<file path="src/rtl/bert_pattern_tx_pkg.sv">
// Shared types and constants for the BERT transmitter and receiver checker.
package bert_pkg;

    typedef enum logic [1:0] {
        ST_IDLE,
        ST_SYNC,
        ST_RUN,
        ST_DONE
    } bert_tx_state_t;

    localparam logic [6:0] PRBS7_SEED        = 7'h7F;
    localparam int         PRBS7_TAP_HI      = 6;
    localparam int         PRBS7_TAP_LO      = 5;
    localparam logic [7:0] SYNC_BYTE_DEFAULT = 8'hA5;

endpackage

</file>
<file path="src/rtl/bert_pattern_tx_if.sv">
// Byte stream from the pattern source to the link under test.
interface bert_pattern_tx_if;

    logic [7:0] tx_data;
    logic       tx_valid;
    logic       tx_sync;
    logic       tx_ready;

    modport master (output tx_data, output tx_valid, output tx_sync, input  tx_ready);
    modport slave  (input  tx_data, input  tx_valid, input  tx_sync, output tx_ready);

endinterface

</file>
<file path="src/rtl/bert_pattern_tx_prbs7_byte_step.sv">
// Advances a PRBS7 (x^7+x^6+1) state by eight bits; the first bit produced lands in bit 7.
module prbs7_byte_step
    import bert_pkg::*;
(
    input  logic [6:0] state_i,
    output logic [6:0] state_o,
    output logic [7:0] byte_o
);

    logic [6:0] s;
    logic       fb;

    always_comb begin
        s      = state_i;
        fb     = 1'b0;
        byte_o = 8'h00;
        for (int i = 7; i >= 0; i--) begin
            fb        = s[PRBS7_TAP_HI] ^ s[PRBS7_TAP_LO];
            s         = {s[5:0], fb};
            byte_o[i] = fb;
        end
        state_o = s;
    end

endmodule

</file>
<file path="src/rtl/bert_pattern_tx.sv">
// BERT transmit pattern source: sync bytes then PRBS7 or counter data bursts.
// Optional error injection is enabled by defining BERT_ERR_INJECT_EN.
module bert_pattern_tx
    import bert_pkg::*;
#(
    parameter int unsigned SYNC_LEN  = 4,
    parameter logic [7:0]  SYNC_BYTE = SYNC_BYTE_DEFAULT
)
(
    input  logic                      clock,
    input  logic                      reset,
    input  logic                      start,
    input  logic                      abort,
    input  logic                      sel,
    input  logic [31:0]               burst_len,
    input  logic                      inj_req,
    bert_pattern_tx_if.master         tx,
    output logic                      busy,
    output logic                      done,
    output logic [31:0]               sent_count,
    output logic [15:0]               inj_count
);

    localparam logic [7:0] SYNC_LAST = 8'(SYNC_LEN - 1);

    bert_tx_state_t state_q;
    logic           sel_q;
    logic [31:0]    burst_len_q;
    logic [7:0]     sync_cnt_q;
    logic [6:0]     prbs_q;
    logic [6:0]     prbs_d;
    logic [7:0]     prbs_byte;
    logic [7:0]     cnt_q;
    logic [7:0]     tx_data_q;
    logic           tx_valid_q;
    logic           tx_sync_q;
    logic           busy_q;
    logic           done_q;
    logic [31:0]    sent_count_q;

    logic           xfer;
    logic           sync_done;
    logic           run_xfer;
    logic           run_last;
    logic           load_data;
    logic           flip;
    logic [7:0]     data_byte;

    prbs7_byte_step u_prbs (
        .state_i (prbs_q),
        .state_o (prbs_d),
        .byte_o  (prbs_byte)
    );

    assign xfer      = tx_valid_q & tx.tx_ready;
    assign sync_done = (state_q == ST_SYNC) & xfer & (sync_cnt_q == SYNC_LAST) & ~abort;
    assign run_xfer  = (state_q == ST_RUN) & xfer;
    assign run_last  = run_xfer & (burst_len_q != 32'd0) & ((sent_count_q + 32'd1) == burst_len_q);
    assign load_data = sync_done | (run_xfer & ~run_last & ~abort);
    assign data_byte = (sel_q ? prbs_byte : cnt_q) ^ {7'b0, flip};

`ifdef BERT_ERR_INJECT_EN
    logic        pend_q;
    logic        cur_inj_q;
    logic [15:0] inj_count_q;

    // A corrupted byte already on the bus absorbs any further request until it transfers.
    assign flip = ~cur_inj_q & (pend_q | inj_req);

    always_ff @(posedge clock) begin
        if (reset) begin
            pend_q      <= 1'b0;
            cur_inj_q   <= 1'b0;
            inj_count_q <= 16'h0000;
        end else begin
            if (run_xfer & cur_inj_q & (inj_count_q != 16'hFFFF))
                inj_count_q <= inj_count_q + 16'd1;
            if (load_data)
                cur_inj_q <= flip;
            else if (run_xfer | abort)
                cur_inj_q <= 1'b0;
            if (load_data & flip)
                pend_q <= 1'b1;
            else if (run_xfer & cur_inj_q)
                pend_q <= 1'b0;
            else if (inj_req)
                pend_q <= 1'b1;
        end
    end

    assign inj_count = inj_count_q;
`else
    logic unused_inj;
    assign unused_inj = inj_req;
    assign flip       = 1'b0;
    assign inj_count  = 16'h0000;
`endif

    // tx_data always holds the byte on offer; the next one is loaded only on a transfer.
    always_ff @(posedge clock) begin
        if (reset) begin
            state_q      <= ST_IDLE;
            sel_q        <= 1'b0;
            burst_len_q  <= 32'd0;
            sync_cnt_q   <= 8'd0;
            prbs_q       <= PRBS7_SEED;
            cnt_q        <= 8'h00;
            tx_data_q    <= 8'h00;
            tx_valid_q   <= 1'b0;
            tx_sync_q    <= 1'b0;
            busy_q       <= 1'b0;
            done_q       <= 1'b0;
            sent_count_q <= 32'd0;
        end else begin
            done_q <= 1'b0;
            case (state_q)
                ST_IDLE: begin
                    if (start & ~abort) begin
                        state_q      <= ST_SYNC;
                        sel_q        <= sel;
                        burst_len_q  <= burst_len;
                        sent_count_q <= 32'd0;
                        sync_cnt_q   <= 8'd0;
                        prbs_q       <= PRBS7_SEED;
                        cnt_q        <= 8'h00;
                        tx_data_q    <= SYNC_BYTE;
                        tx_valid_q   <= 1'b1;
                        tx_sync_q    <= 1'b1;
                        busy_q       <= 1'b1;
                    end
                end
                ST_SYNC: begin
                    if (abort) begin
                        state_q    <= ST_IDLE;
                        tx_valid_q <= 1'b0;
                        tx_sync_q  <= 1'b0;
                        busy_q     <= 1'b0;
                    end else if (sync_done) begin
                        state_q   <= ST_RUN;
                        tx_sync_q <= 1'b0;
                        tx_data_q <= data_byte;
                        prbs_q    <= prbs_d;
                        cnt_q     <= cnt_q + 8'd1;
                    end else if (xfer) begin
                        sync_cnt_q <= sync_cnt_q + 8'd1;
                    end
                end
                ST_RUN: begin
                    if (run_xfer)
                        sent_count_q <= sent_count_q + 32'd1;
                    if (abort) begin
                        state_q    <= ST_IDLE;
                        tx_valid_q <= 1'b0;
                        busy_q     <= 1'b0;
                    end else if (run_last) begin
                        state_q    <= ST_DONE;
                        tx_valid_q <= 1'b0;
                        busy_q     <= 1'b0;
                        done_q     <= 1'b1;
                    end else if (load_data) begin
                        tx_data_q <= data_byte;
                        prbs_q    <= prbs_d;
                        cnt_q     <= cnt_q + 8'd1;
                    end
                end
                ST_DONE: begin
                    state_q <= ST_IDLE;
                end
                default: begin
                    state_q <= ST_IDLE;
                end
            endcase
        end
    end

    assign tx.tx_data  = tx_data_q;
    assign tx.tx_valid = tx_valid_q;
    assign tx.tx_sync  = tx_sync_q;
    assign busy        = busy_q;
    assign done        = done_q;
    assign sent_count  = sent_count_q;

endmodule

</file>
<file path="src/flat_wrapper.sv">
// flat-port wrapper written by rule: the top's interface ports become plain ports
module bert_pattern_tx_flat import bert_pkg::*;
#(
    parameter int unsigned SYNC_LEN  = 4,
    parameter logic [7:0]  SYNC_BYTE = SYNC_BYTE_DEFAULT
)
  (clock, reset, start, abort, sel, burst_len, inj_req, busy, done, sent_count, inj_count, tx_tx_data, tx_tx_valid, tx_tx_sync, tx_tx_ready);
  bert_pattern_tx_if tx_i ();
  input  logic clock;
  input  logic reset;
  input  logic start;
  input  logic abort;
  input  logic sel;
  input  logic [31:0] burst_len;
  input  logic inj_req;
  output logic busy;
  output logic done;
  output logic [31:0] sent_count;
  output logic [15:0] inj_count;
  output wire logic [$bits(tx_i.tx_data)-1:0] tx_tx_data;
  output wire logic [$bits(tx_i.tx_valid)-1:0] tx_tx_valid;
  output wire logic [$bits(tx_i.tx_sync)-1:0] tx_tx_sync;
  input wire logic [$bits(tx_i.tx_ready)-1:0] tx_tx_ready;
  assign tx_tx_data = tx_i.tx_data;
  assign tx_tx_valid = tx_i.tx_valid;
  assign tx_tx_sync = tx_i.tx_sync;
  assign tx_i.tx_ready = tx_tx_ready;
  bert_pattern_tx #(.SYNC_LEN(SYNC_LEN), .SYNC_BYTE(SYNC_BYTE)) u_core (.clock(clock), .reset(reset), .start(start), .abort(abort), .sel(sel), .burst_len(burst_len), .inj_req(inj_req), .tx(tx_i), .busy(busy), .done(done), .sent_count(sent_count), .inj_count(inj_count));
endmodule
</file>
<file path="config.mk">
export PLATFORM = asap7
export DESIGN_NAME = bert_pattern_tx_flat
export DESIGN_NICKNAME = d
export VERILOG_FILES = /design/src/rtl/bert_pattern_tx_pkg.sv /design/src/rtl/bert_pattern_tx_if.sv /design/src/rtl/bert_pattern_tx_prbs7_byte_step.sv /design/src/rtl/bert_pattern_tx.sv /design/src/flat_wrapper.sv
export SDC_FILE = /design/constraint.sdc
export NUM_CORES = 1
export LEC_CHECK = 0
export ABC_AREA = 1
export BUFFER_PORTS_ARGS = -buffer_cell BUFx2_ASAP7_75t_R
export CAP_MARGIN = 20
export CORE_AREA = 1.5 1.5 17.9 18.1
export CORNER = BC
export CTS_CLUSTER_SIZE = 28
export DETAILED_ROUTE_END_ITERATION = 7
export DIE_AREA = 0 0 19.4 19.6
export PLACE_DENSITY_LB_ADDON = 0.3
export SETUP_SLACK_MARGIN = 40.0
export SLEW_MARGIN = 5
export SYNTH_ARGS = -nofsm -noshare
export SYNTH_HDL_FRONTEND = slang
export SYNTH_SLANG_ARGS = --single-unit
</file>
<file path="constraint.sdc">
# times in ps, capacitances in fF
create_clock -name clock -period 500 [get_ports clock]
set_clock_uncertainty 15 [all_clocks]
set_input_delay 25 -clock clock [delete_from_list [all_inputs] [get_ports clock]]
set_output_delay 25 -clock clock [all_outputs]
set_load 0.5 [all_outputs]
</file>
==> key figures, run 1 <==
Worst setup path
  – Critical path arrival: about 450 ps
  – CP Buf/Inv Count: 3
  – Max Fanout on Critical Path: 17
  – CP max-delay cell: DFFHQNx2
  – Crit path capture type: register
  – Critical-path cell list: NOR2x2, NAND2x2, NOR2x2, NAND2x1, NOR2x1, NOR2x1, XOR2x2, NAND2x1, NOR3x1, INVx2, NOR2x1, NAND2x1, NAND2x2, BUFx3, INVx1, NAND2x1, AOI21x1, NAND2x1
  – Most used cell, CP: NAND2x1
  – Delay-heaviest family, CP: simple AND/OR/NAND/NOR gates
  – Reg2reg path depth: 18
  – Levels on crit path: 18
  – Crit-path max cell delay: between 50 and 60 ps
  – Crit Path Class: reg2reg
  – CP Launch Type: register
  – Worst EP required: ~530 ps

STA
  – Setup violations, final: 0
  – Slew headroom: between 50% and 60%
  – RSZ-0062 raised after global routing: no
  – Hold_ws: ~2.1 ps
  – Fin Setup TNS: 0 ps
  – Final worst setup slack: roughly 70 ps
  – Max Clk Rate: 2332 MHz
  – Tcrit/Tclk final: a little under nine tenths
  – Endpoints failing hold: 0
  – Slew Limit Fails: 0
  – Clock period minus worst slack: between 400 and 500 ps
  – Worst-Margin Slew: 141.0 ps

Logic synthesis
  – Avg Cell Area, Syn: between 0.1 and 0.15 µm²
  – Synthesized area: between 100 and 150 µm²
  – Synthesized flop and latch total: around 100
  – Area contributors post-synth: DFFHQNx1 (28%), NAND2x1 (14%), NOR2x1 (9.0%)
  – Primary FF master, synth: DFFHQNx1
  – Cells after synthesis: between 900 and 1000
  – Top cell type's share of synthesized area: between 20 and 30%
  – Most frequent cells after synthesis: NAND2x1 (164), INVx1 (126), NOR2x1 (108)
  – Count leader, synth: NAND2x1
  – Fraction of registers with async set/reset: 0%
  – Register area share after synthesis: around 28%
  – Synth cell types: 32
  – Synth warn: 1
  – Largest area contributor in the netlist: DFFHQNx1

Place
  – Routability Congestion: between 0.5 and 0.6
  – Cell Area, Placed: approximately 110 µm²
  – HPWL reported at the end of detailed placement: about 1800 µm
  – Port Buffers: 81
  – Setup WS pre-CTS: 59.19 ps

Global route
  – GRT Util Overall: around 7.5%
  – First-pass GRT wire length: about 3700 µm
  – Grt total ovfl: 0
  – Number of global-route vias before repair: between 7000 and 8000
  – Largest net degree at the start of global routing: 55

Power
  – Pwr Total: about 0.00076 W
  – Maximum vdd drop: 2.456 mV
  – P_leak: approximately 77 nW
  – PwrDens: roughly 6200 nW/µm²

Routing
  – DRC: 0
  – Routed length per placed instance: ~2.0 µm
  – Via-to-Cell Ratio: about 6.5
  – Remaining antenna violation count: 0
  – DRT iter0 DRCs: approximately 150
  – M2 WL: a little over 900 µm
  – Routed wire length: approximately 2400 µm
  – M4 wire length: approximately 150 µm
  – DRT Pass-1 Iters: 3
  – Via count: between 7000 and 8000
  – M3 wire len: ~1200 µm

Finish
  – Design area: roughly 120 µm²
  – Ratio of cells with drive above 1 in the final layout: roughly a third
  – Fin nets: around 1100
  – FF/Latch Area: slightly below 30 µm²
  – FILL cells: between 1500 and 2000
  – Antenna fix cells: 0
  – Layout area overhead: 16.06%
  – Area occupied by multi-input gates: 66.13 µm²

Clock network
  – TritonCTS sink count: a little over 100
  – Num CTS Buffers: 9
  – Worst skew pair latency: between 50 and 60 ps
  – CTS tree: done
  – CTS root buf: BUFx4
  – CTS clock-pin slew for the worst setup and hold paths: between 20 and 25 ps
  – Maximum buffer depth of the clock tree: 2
  – H-tree depth: 3

Floorplanning
  – Initial Utilization: roughly two fifths
  – Die Wd: 19.40 µm
  – Rows: between 60 and 70
  – Chip height: around 20 µm
  – IO Pins: just under 100
  – Die Area: about 380 µm²
  – CORE AREA: 269.5 µm²

Worst hold path
  – Hold Path Class: in2reg
  – WHS Path Cells: 5

Job
  – Max Cap Viol: 0

Run status
  – Status: complete, no violations
==> layer usage <==
metal	vias up	global-route usage [%]	share of wire, %
M1	3246	-	-
M2	4193	16.39	39
M3	316	16.30	52
M4	74	1.707	6.2
M5	0	1.900	3.2
M6	0	0	0
M7	-	0	0
==> layout by cell type, fill, tap and decap left out <==
master    synthesis  final
NAND2x1         164    164
INVx5             0      1
OA21x2           49     49
AND2x2           51     51
AO31x2            1      1
AND2x4            1      1
AND3x1           16     16
NOR2x1          108    108
BUFx4             0      9
OR5x1             1      1
INVx2             1      1
BUFx6f            2      2
BUFx3             0      5
BUFx24            0      1
OR2x2             2      2
AND5x1            1      1
DFFHQNx2          0      1
BUFx12            0      5
AOI211x1          1      1
NOR2x2            3      3
NAND2x2           4      4
NAND3x1          13     13
INVx3             0      1
NOR3x1            5      5
AO32x1           18     18
AO22x1           12     12
INVx1           126    126
TIELOx1           1     16
DFFHQNx1        101    100
XOR2x2           31     31
OAI21x1          56     56
OR4x1             1      1
AO21x1           23     23
AND4x1            2      2
OA211x2          18     18
XNOR2x2           3      3
BUFx2            48    182
AOI21x1          56     56
==> metrics by stage <==
step | instances | util (%)
after floorplan | 936 | -
after global placement | 1094 | 41.58
after detailed placement | 1095 | 41.67
after CTS | 1212 | 45.31
after global routing | 1212 | 45.32
final | 1212 | 45.32
==> worst register-to-register path, stage by stage (launching register included) <==
cell and delay (ps):
DFFHQNx2 57, NOR2x2 25, NAND2x2 29, NOR2x2 34
NAND2x1 24, NOR2x1 16, NOR2x1 14, XOR2x2 27
NAND2x1 8, NOR3x1 19, INVx2 12, NOR2x1 14
NAND2x1 12, NAND2x2 11, BUFx3 29, INVx1 18
NAND2x1 31, AOI21x1 13, NAND2x1 11
==> registers in the layout (all words and copies together) (netlist names) <==
signal	cells
u_core.burst_len_q	32
u_core.cnt_q	8
u_core.done	1
u_core.prbs_q	7
u_core.sel_q	1
u_core.sent_count	32
u_core.state_q	2
u_core.sync_cnt_q	8
u_core.tx.tx_data	8
u_core.tx.tx_sync	1
u_core.tx.tx_valid	1
==> final timing paths <==
check / start / to / slack (ps)
worst max-delay path: u_core.sent_count[1] / u_core.prbs_q[3] / 71
worst max register to register: u_core.sent_count[1] / u_core.prbs_q[3] / 71
worst min register to register: u_core.burst_len_q[7] / u_core.burst_len_q[7] / 27
worst min-delay path: abort / u_core.state_q[1] / 2
==> cells by family (layout without fill, tap and decap cells) <==
family / count (synthesis) / count (layout) / share of synthesized area [%]
compound gates: 234 / 234 / 24.95
xor+xnor: 34 / 34 / 5.182
buf+inv: 179 / 333 / 9.117
flops: 101 / 101 / 27.99
other cells: 1 / 16 / 0.04157
simple gates: 372 / 372 / 32.71
==> where the power goes <==
group,switching [W],internal [W],total (W)
logic,0.0000982,0.0000874,0.000186
clock network,0.000110,0.000126,0.000237
registers,0.0000172,0.000323,0.000340
total,0.000226,0.000537,0.000762
==> layout make-up <==
| type | instances | area share [%] |
|---|---|---|
| inverters | 127 | 4.561 |
| multi-input cells | 640 | 54.15 |
| clock inverters | 2 | 0.1433 |
| well taps | 122 | 2.913 |
| tie cells | 16 | 0.5731 |
| clock buffers | 14 | 1.874 |
| flip-flops and latches | 101 | 24.13 |
| repair buffers | 190 | 11.65 |
==> what timing repair did <==
action	4_1_cts	5_1_grt
hold buffers	101	0
setup buffers	0	0
endpoints found under the setup margin	0	4
endpoints found under the hold margin	45	0
gates resized for setup	0	1
Note: power is estimated with default switching activity, not from simulation.
==> run 2: changes to the inputs <==
--- a/config.mk
+++ b/config.mk
@@ -10,6 +10,7 @@
 export CAP_MARGIN = 20
 export CORE_AREA = 1.5 1.5 17.9 18.1
 export CORNER = BC
+export CTS_BUF_LIST = BUFx8_ASAP7_75t_R
 export CTS_CLUSTER_SIZE = 28
 export DETAILED_ROUTE_END_ITERATION = 7
 export DIE_AREA = 0 0 19.4 19.6
==> run 2 against run 1 <==
Effect of this change: sequential cell count unchanged; die area unchanged; clock power down 15%; register-to-register slack worse by 8 ps.
==> key figures, run 2 (synthesized netlist as in run 1, its figures left out) <==
Worst hold path
  – Hold Path Class: in2reg
  – Worst Hold End: u_core.burst_len_q[17]
  – Beginning of the worst hold path: burst_len[17]
  – WHS Path Cells: 5

STA
  – Clock period minus worst slack: 436.7 ps
  – Setup violations, final: 0
  – Tcrit/Tclk final: about 87%
  – Endpoints failing hold: 0
  – Fin Setup TNS: 0 ps
  – Slew Limit Fails: 0
  – Slew headroom: approximately 56%
  – Worst-Margin Slew: 142.2 ps
  – Max Clk Rate: between 2000 and 2500 MHz
  – RSZ-0062 raised after global routing: no

Worst setup path
  – CP max-delay cell: DFFHQNx1
  – Worst EP required: around 520 ps
  – Reg2reg path depth: 18
  – Critical-path cell list: NOR2x2, NAND2x2, NOR2x2, NAND2x1, NOR2x1, NOR2x1, XOR2x2, NAND2x1, NOR3x1, INVx2, NOR2x1, NAND2x1, NAND2x2, BUFx3, INVx1, NAND2x1, AOI21x1, NAND2x1
  – Crit path capture type: register
  – Crit-path max cell delay: roughly 60 ps
  – Max Fanout on Critical Path: 17
  – Delay-heaviest family, CP: simple AND/OR/NAND/NOR gates
  – RR Startpoint: u_core.sent_count[1]
  – CP Buf/Inv Count: 3
  – Crit Path Class: reg2reg
  – CP Launch Type: register
  – Critical path arrival: approximately 450 ps
  – FF-to-FF End: u_core.prbs_q[6]
  – Most used cell, CP: NAND2x1
  – Setup slack, reg-to-reg: approximately 63 ps

Routing
  – Routed length per placed instance: 2.012 µm
  – Remaining antenna violation count: 0
  – Routed wire length: roughly 2400 µm
  – Via-to-Cell Ratio: around 6.5
  – DRT iter0 DRCs: around 140
  – DRC: 0
  – DRT Pass-1 Iters: 4
  – Via count: between 7000 and 8000

Floorplanning
  – Die Area: 380.2 µm²
  – CORE AREA: between 200 and 300 µm²
  – Rows: slightly above 60
  – Chip height: slightly below 20 µm
  – IO Pins: 99
  – Die Wd: a little under 20 µm
  – Initial Utilization: approximately 39%

Clock network
  – CTS root buf: BUFx8
  – Worst skew pair latency: around 45 ps
  – Post-CTS setup buffer count: 0
  – Post-CTS sizing: 0
  – Num CTS Buffers: 9
  – CTS tree: done
  – H-tree depth: 3
  – TritonCTS sink count: ~100
  – CTS clock-pin slew for the worst setup and hold paths: 16 ps
  – Maximum buffer depth of the clock tree: 2

Global route
  – Largest net degree at the start of global routing: 55
  – Grt total ovfl: 0
  – First-pass GRT wire length: between 3000 and 4000 µm
  – Number of global-route vias before repair: about 7200
  – GRT Util Overall: under 10%

Place
  – HPWL reported at the end of detailed placement: between 1500 and 2000 µm
  – Port Buffers: between 80 and 90
  – Placed insts: around 1100
  – Cell Area, Placed: between 100 and 150 µm²
  – Routability Congestion: between 0.5 and 0.6

Power
  – Maximum vdd drop: 2.483 mV
  – PwrDens: around 6000 nW/µm²
  – P_leak: ~75 nW

Job
  – Max Cap Viol: 0

Finish
  – FILL cells: around 1500
  – Design area: between 100 and 150 µm²
  – Finished Layout Cells: 1178
  – Fin nets: ~1100
  – Layout area overhead: 13.32%
  – Ratio of cells with drive above 1 in the final layout: around a third
  – Commonest non-fill, non-tap cell in the layout: NAND2x1
  – Most frequent cells in the layout: NAND2x1 (164), BUFx2 (148), INVx1 (126)
  – Antenna fix cells: 0

Run status
  – Status: complete, no violations
==> run 2: power by group <==
group	switching (W)	internal, W	total (W)
Combinational	0.0000960	0.0000812	0.000177
Clock	0.000113	0.0000881	0.000202
Sequential	0.0000171	0.000324	0.000342
==> run 2: what timing repair did <==
item,CTS,global route
hold buffers,67,0
setup endpoints to repair,0,0
endpoints found under the hold margin,34,0
==> run 2: metal layers <==
| metal | track usage (%) | wire length [µm] | up-vias |
|---|---|---|---|
| M7 | 0 | 0 | - |
| M6 | 0 | 0 | 0 |
| M5 | 1.879 | 76 | 0 |
| M4 | 1.707 | 147 | 72 |
| M3 | 15.89 | 1211 | 316 |
| M2 | 16.30 | 934 | 4097 |
| M1 | - | - | 3178 |
==> run 2: stage by stage <==
stage | total power [W] | setup slack, ps | hold WS [ps] | util, %
after floorplan | 0.0004966 | 120.1 | 12.76 | -
after global placement | 0.0005177 | 63.55 | 26.53 | 41.58
after detailed placement | 0.0005186 | 59.19 | 26.93 | 41.67
after CTS | 0.0007246 | 59.97 | 2.029 | 44.25
after global routing | 0.0007414 | 40.06 | 1.979 | 44.25
final | 0.0007204 | 63.25 | 3.507 | 44.25
==> run 2: worst register-to-register path: cells and delay by family, from the launching register on <==
kind	cells	stage delay [ps]
XOR/XNOR	1	27
AO/OA/AOI/OAI	1	13
buffers and inverters	3	59
flip-flops	1	60
AND/OR/NAND/NOR	13	254
==> run 2: area by class of cell <==
class                           instances  area (µm²)  share of cell area, %
Multi-Input combinational cell        640       66.13                  55.47
Timing Repair Buffer                  156       11.75                  9.856
Inverter                              127       5.570                  4.671
Clock buffer                            9       1.575                  1.321
Tap cell                              122       3.558                  2.984
Clock inverter                          7      0.4957                 0.4158
Tie cell                               16      0.6998                 0.5869
Sequential cell                       101       29.45                  24.70
==> run 2: worst max path at each step <==
| stage | startpoint | endpoint | cells after the start |
|---|---|---|---|
| final | u_core.sent_count[1] | u_core.prbs_q[6] | 18 |
| after global routing | u_core.sent_count[1] | u_core.prbs_q[4] | 18 |
| after CTS | u_core.sent_count[1] | u_core.prbs_q[4] | 18 |
| after detailed placement | u_core.sent_count[1] | u_core.prbs_q[6] | 18 |
| after global placement | u_core.sent_count[1] | u_core.prbs_q[4] | 18 |
| after floorplan | u_core.sent_count[2] | u_core.prbs_q[2] | 17 |
==> run 3: changes to the inputs <==
--- a/config.mk
+++ b/config.mk
@@ -8,15 +8,17 @@
 export ABC_AREA = 1
 export BUFFER_PORTS_ARGS = -buffer_cell BUFx2_ASAP7_75t_R
 export CAP_MARGIN = 20
-export CORE_AREA = 1.5 1.5 17.9 18.1
+export CORE_AREA = 1.5 1.5 18.1 18.3
 export CORNER = BC
 export CTS_BUF_LIST = BUFx8_ASAP7_75t_R
 export CTS_CLUSTER_SIZE = 28
 export DETAILED_ROUTE_END_ITERATION = 7
-export DIE_AREA = 0 0 19.4 19.6
+export DIE_AREA = 0 0 19.6 19.8
 export PLACE_DENSITY_LB_ADDON = 0.3
 export SETUP_SLACK_MARGIN = 40.0
 export SLEW_MARGIN = 5
 export SYNTH_ARGS = -nofsm -noshare
 export SYNTH_HDL_FRONTEND = slang
+export SYNTH_HIERARCHICAL = 1
+export SYNTH_MINIMUM_KEEP_SIZE = 0
 export SYNTH_SLANG_ARGS = --single-unit
==> run 3 against run 2 <==
Effect of this change: core utilization is 0.54 points higher; critical path type unchanged; sequential share of layout area decreased by 0.62 points; non-clock buffer count fell by 2; wire length grew 1.1%; via count rose by 3.1%.
==> key figures, run 3 <==
Clock network
  – TritonCTS sink count: about 100
  – H-tree depth: 3
  – CTS root buf: BUFx8
  – CTS tree: done
  – Num CTS Buffers: 9
  – Post-CTS setup buffer count: 0
  – Maximum buffer depth of the clock tree: 2
  – CTS clock-pin slew for the worst setup and hold paths: between 15 and 20 ps
  – Worst skew pair latency: between 40 and 50 ps

Power
  – Net switching power: approximately 0.00022 W
  – Cell Int Power: just over 0.0005 W
  – Switching share of power: 30.05%
  – Pwr Total: 0.0007212 W
  – Clock share of power: between 30% and 40%
  – Logic gate share of total power: a little under a quarter
  – Maximum vdd drop: 2.527 mV
  – PwrDens: 5897 nW/µm²
  – P_leak: between 70 and 80 nW
  – Reg power frac: ~46%

Place
  – Port Buffers: a little over 80
  – Cell Area, Placed: 114.9 µm²
  – Routability Congestion: between 0.5 and 0.6
  – Setup WS pre-CTS: 101.3 ps
  – HPWL reported at the end of detailed placement: approximately 1900 µm

Job
  – Max Cap Viol: 0

Logic synthesis
  – Avg Cell Area, Syn: 0.1138 µm²
  – Synth warn: 34
  – Synth cell types: 38
  – Synthesized area: 108.7 µm²
  – Fraction of registers with async set/reset: 0%
  – Largest area contributor in the netlist: DFFHQNx1
  – Most frequent cells after synthesis: NAND2x1 (183), INVx1 (134), NOR2x1 (109)
  – Primary FF master, synth: DFFHQNx1
  – Area contributors post-synth: DFFHQNx1 (27%), NAND2x1 (15%), NOR2x1 (8.8%)
  – Synthesized flop and latch total: 101
  – Count leader, synth: NAND2x1
  – Top cell type's share of synthesized area: between 20% and 30%
  – Cells after synthesis: roughly 960
  – Register area share after synthesis: 27.09%

Global route
  – Number of global-route vias before repair: ~7300
  – Grt total ovfl: 0
  – Largest net degree at the start of global routing: 52
  – GRT Util Overall: under 10%
  – First-pass GRT wire length: ~3800 µm

Finish
  – Fin nets: ~1100
  – Design area: 122.3 µm²
  – Most frequent cells in the layout: NAND2x1 (183), BUFx2 (148), INVx1 (135)
  – Antenna fix cells: 0
  – Commonest non-fill, non-tap cell in the layout: NAND2x1
  – Ratio of cells with drive above 1 in the final layout: between 30% and 40%
  – Layout area overhead: 12.50%

Routing
  – DRT iter0 DRCs: 119
  – M4 wire length: around 150 µm
  – Routed wire length: 2396 µm
  – Via-to-Cell Ratio: approximately 6.6
  – DRT Pass-1 Iters: 4
  – Via count: roughly 8000
  – Routed length per placed instance: 1.990 µm
  – M2 WL: roughly 1000 µm
  – M3 wire len: about 1200 µm
  – Remaining antenna violation count: 0
  – DRC: 0

STA
  – Fin Setup TNS: 0 ps
  – RSZ-0062 raised after global routing: no
  – Setup violations, final: 0
  – Max Clk Rate: 2498 MHz
  – Slew headroom: a little over half
  – Clock period minus worst slack: approximately 400 ps
  – Endpoints failing hold: 0
  – Slew Limit Fails: 0
  – Final worst setup slack: 99.74 ps
  – Tcrit/Tclk final: about four fifths
  – Hold_ws: 4.085 ps
  – Worst-Margin Slew: about 140 ps

Floorplanning
  – Initial Utilization: between 30 and 40%
  – Die Area: around 390 µm²
  – IO Pins: just under 100
  – Rows: 61
  – CORE AREA: ~270 µm²
  – Die Wd: between 15 and 20 µm
  – Chip height: 19.80 µm

Worst setup path
  – CP Launch Type: register
  – Worst EP required: about 520 ps
  – Max Fanout on Critical Path: 13
  – Crit Path Class: reg2reg
  – Crit path capture type: register
  – Critical path arrival: ~420 ps

Run status
  – Status: complete, no violations

Worst hold path
  – Hold Path Class: in2reg
-- run 3: what timing repair did --
item / in CTS / in global routing
hold buffers: 67 / 0
endpoints found under the setup margin: 0 / 0
resized for setup: 0 / 0
endpoints found under the hold margin: 35 / 0
-- run 3: logic make-up (layout without fill, tap and decap cells) --
logic type | count (synthesis) | in the layout | synth area share [%]
simple gates | 420 | 420 | 37.02
flops | 101 | 101 | 27.09
compound gates | 205 | 205 | 21.15
xor+xnor | 33 | 33 | 4.922
buf+inv | 195 | 307 | 9.777
other cells | 1 | 16 | 0.04024
-- run 3: final timing paths --
| kind | start | endpoint | slack (ps) | depth (start not counted) |
|---|---|---|---|---|
| hold / removal | burst_len[18] | u_core/burst_len_q[18] | 4 | 4 |
| hold reg to reg | u_core/sync_cnt_q[1] | u_core/sync_cnt_q[1] | 33 | 2 |
| setup / recovery | u_core/sent_count[0] | u_core/tx.tx_data[1] | 100 | 15 |
| setup reg to reg | u_core/sent_count[0] | u_core/tx.tx_data[1] | 100 | 15 |
-- run 3: layout make-up --
type                    instances  area [µm²]
clock buffers                  11       1.925
fillers                      1531       150.7
multi-input cells             658       68.58
tie cells                      16      0.6998
well taps                     122       3.558
clock inverters                 5      0.6124
inverters                     137       6.036
repair buffers                154       11.43
flip-flops and latches        101       29.45
-- run 3: critical path, stage by stage (launching register included) --
cell and delay [ps]:
DFFHQNx1 56, NOR2x2 28, NAND2x2 20, NOR2x2 21, NAND2x2 32, NOR2x1 21
INVx1 16, NAND2x1 10, XOR2x2 28, INVx1 8, NOR3x1 16, INVx1 10
OAI21x1 43, BUFx6f 32, NAND2x1 10, AOI21x1 9
-- run 3: stage by stage --
step,utilization (%),cells
floorplan,-,970
global placement,42.07,1121
detailed placement,42.07,1121
CTS,44.79,1204
global route,44.79,1204
finish,44.79,1204
-- run 3: per-layer routing --
layer | part of all wire (%) | global-route usage [%]
M2 | 43 | 17.75
M3 | 48 | 15.46
M4 | 6.1 | 1.566
M5 | 2.6 | 1.689
M6 | 0 | 0
M7 | 0 | 0
-- run 3: power groups by stage --
| stage | sequential, W | clock (W) | combinational [W] |
|---|---|---|---|
| after detailed placement | 0.000344 | 0 | 0.000155 |
| after global placement | 0.000344 | 0 | 0.000155 |
| after floorplan | 0.000342 | 0 | 0.000145 |
| after CTS | 0.000334 | 0.000224 | 0.000167 |
| final | 0.000333 | 0.000221 | 0.000167 |
| after global routing | 0.000334 | 0.000232 | 0.000176 |
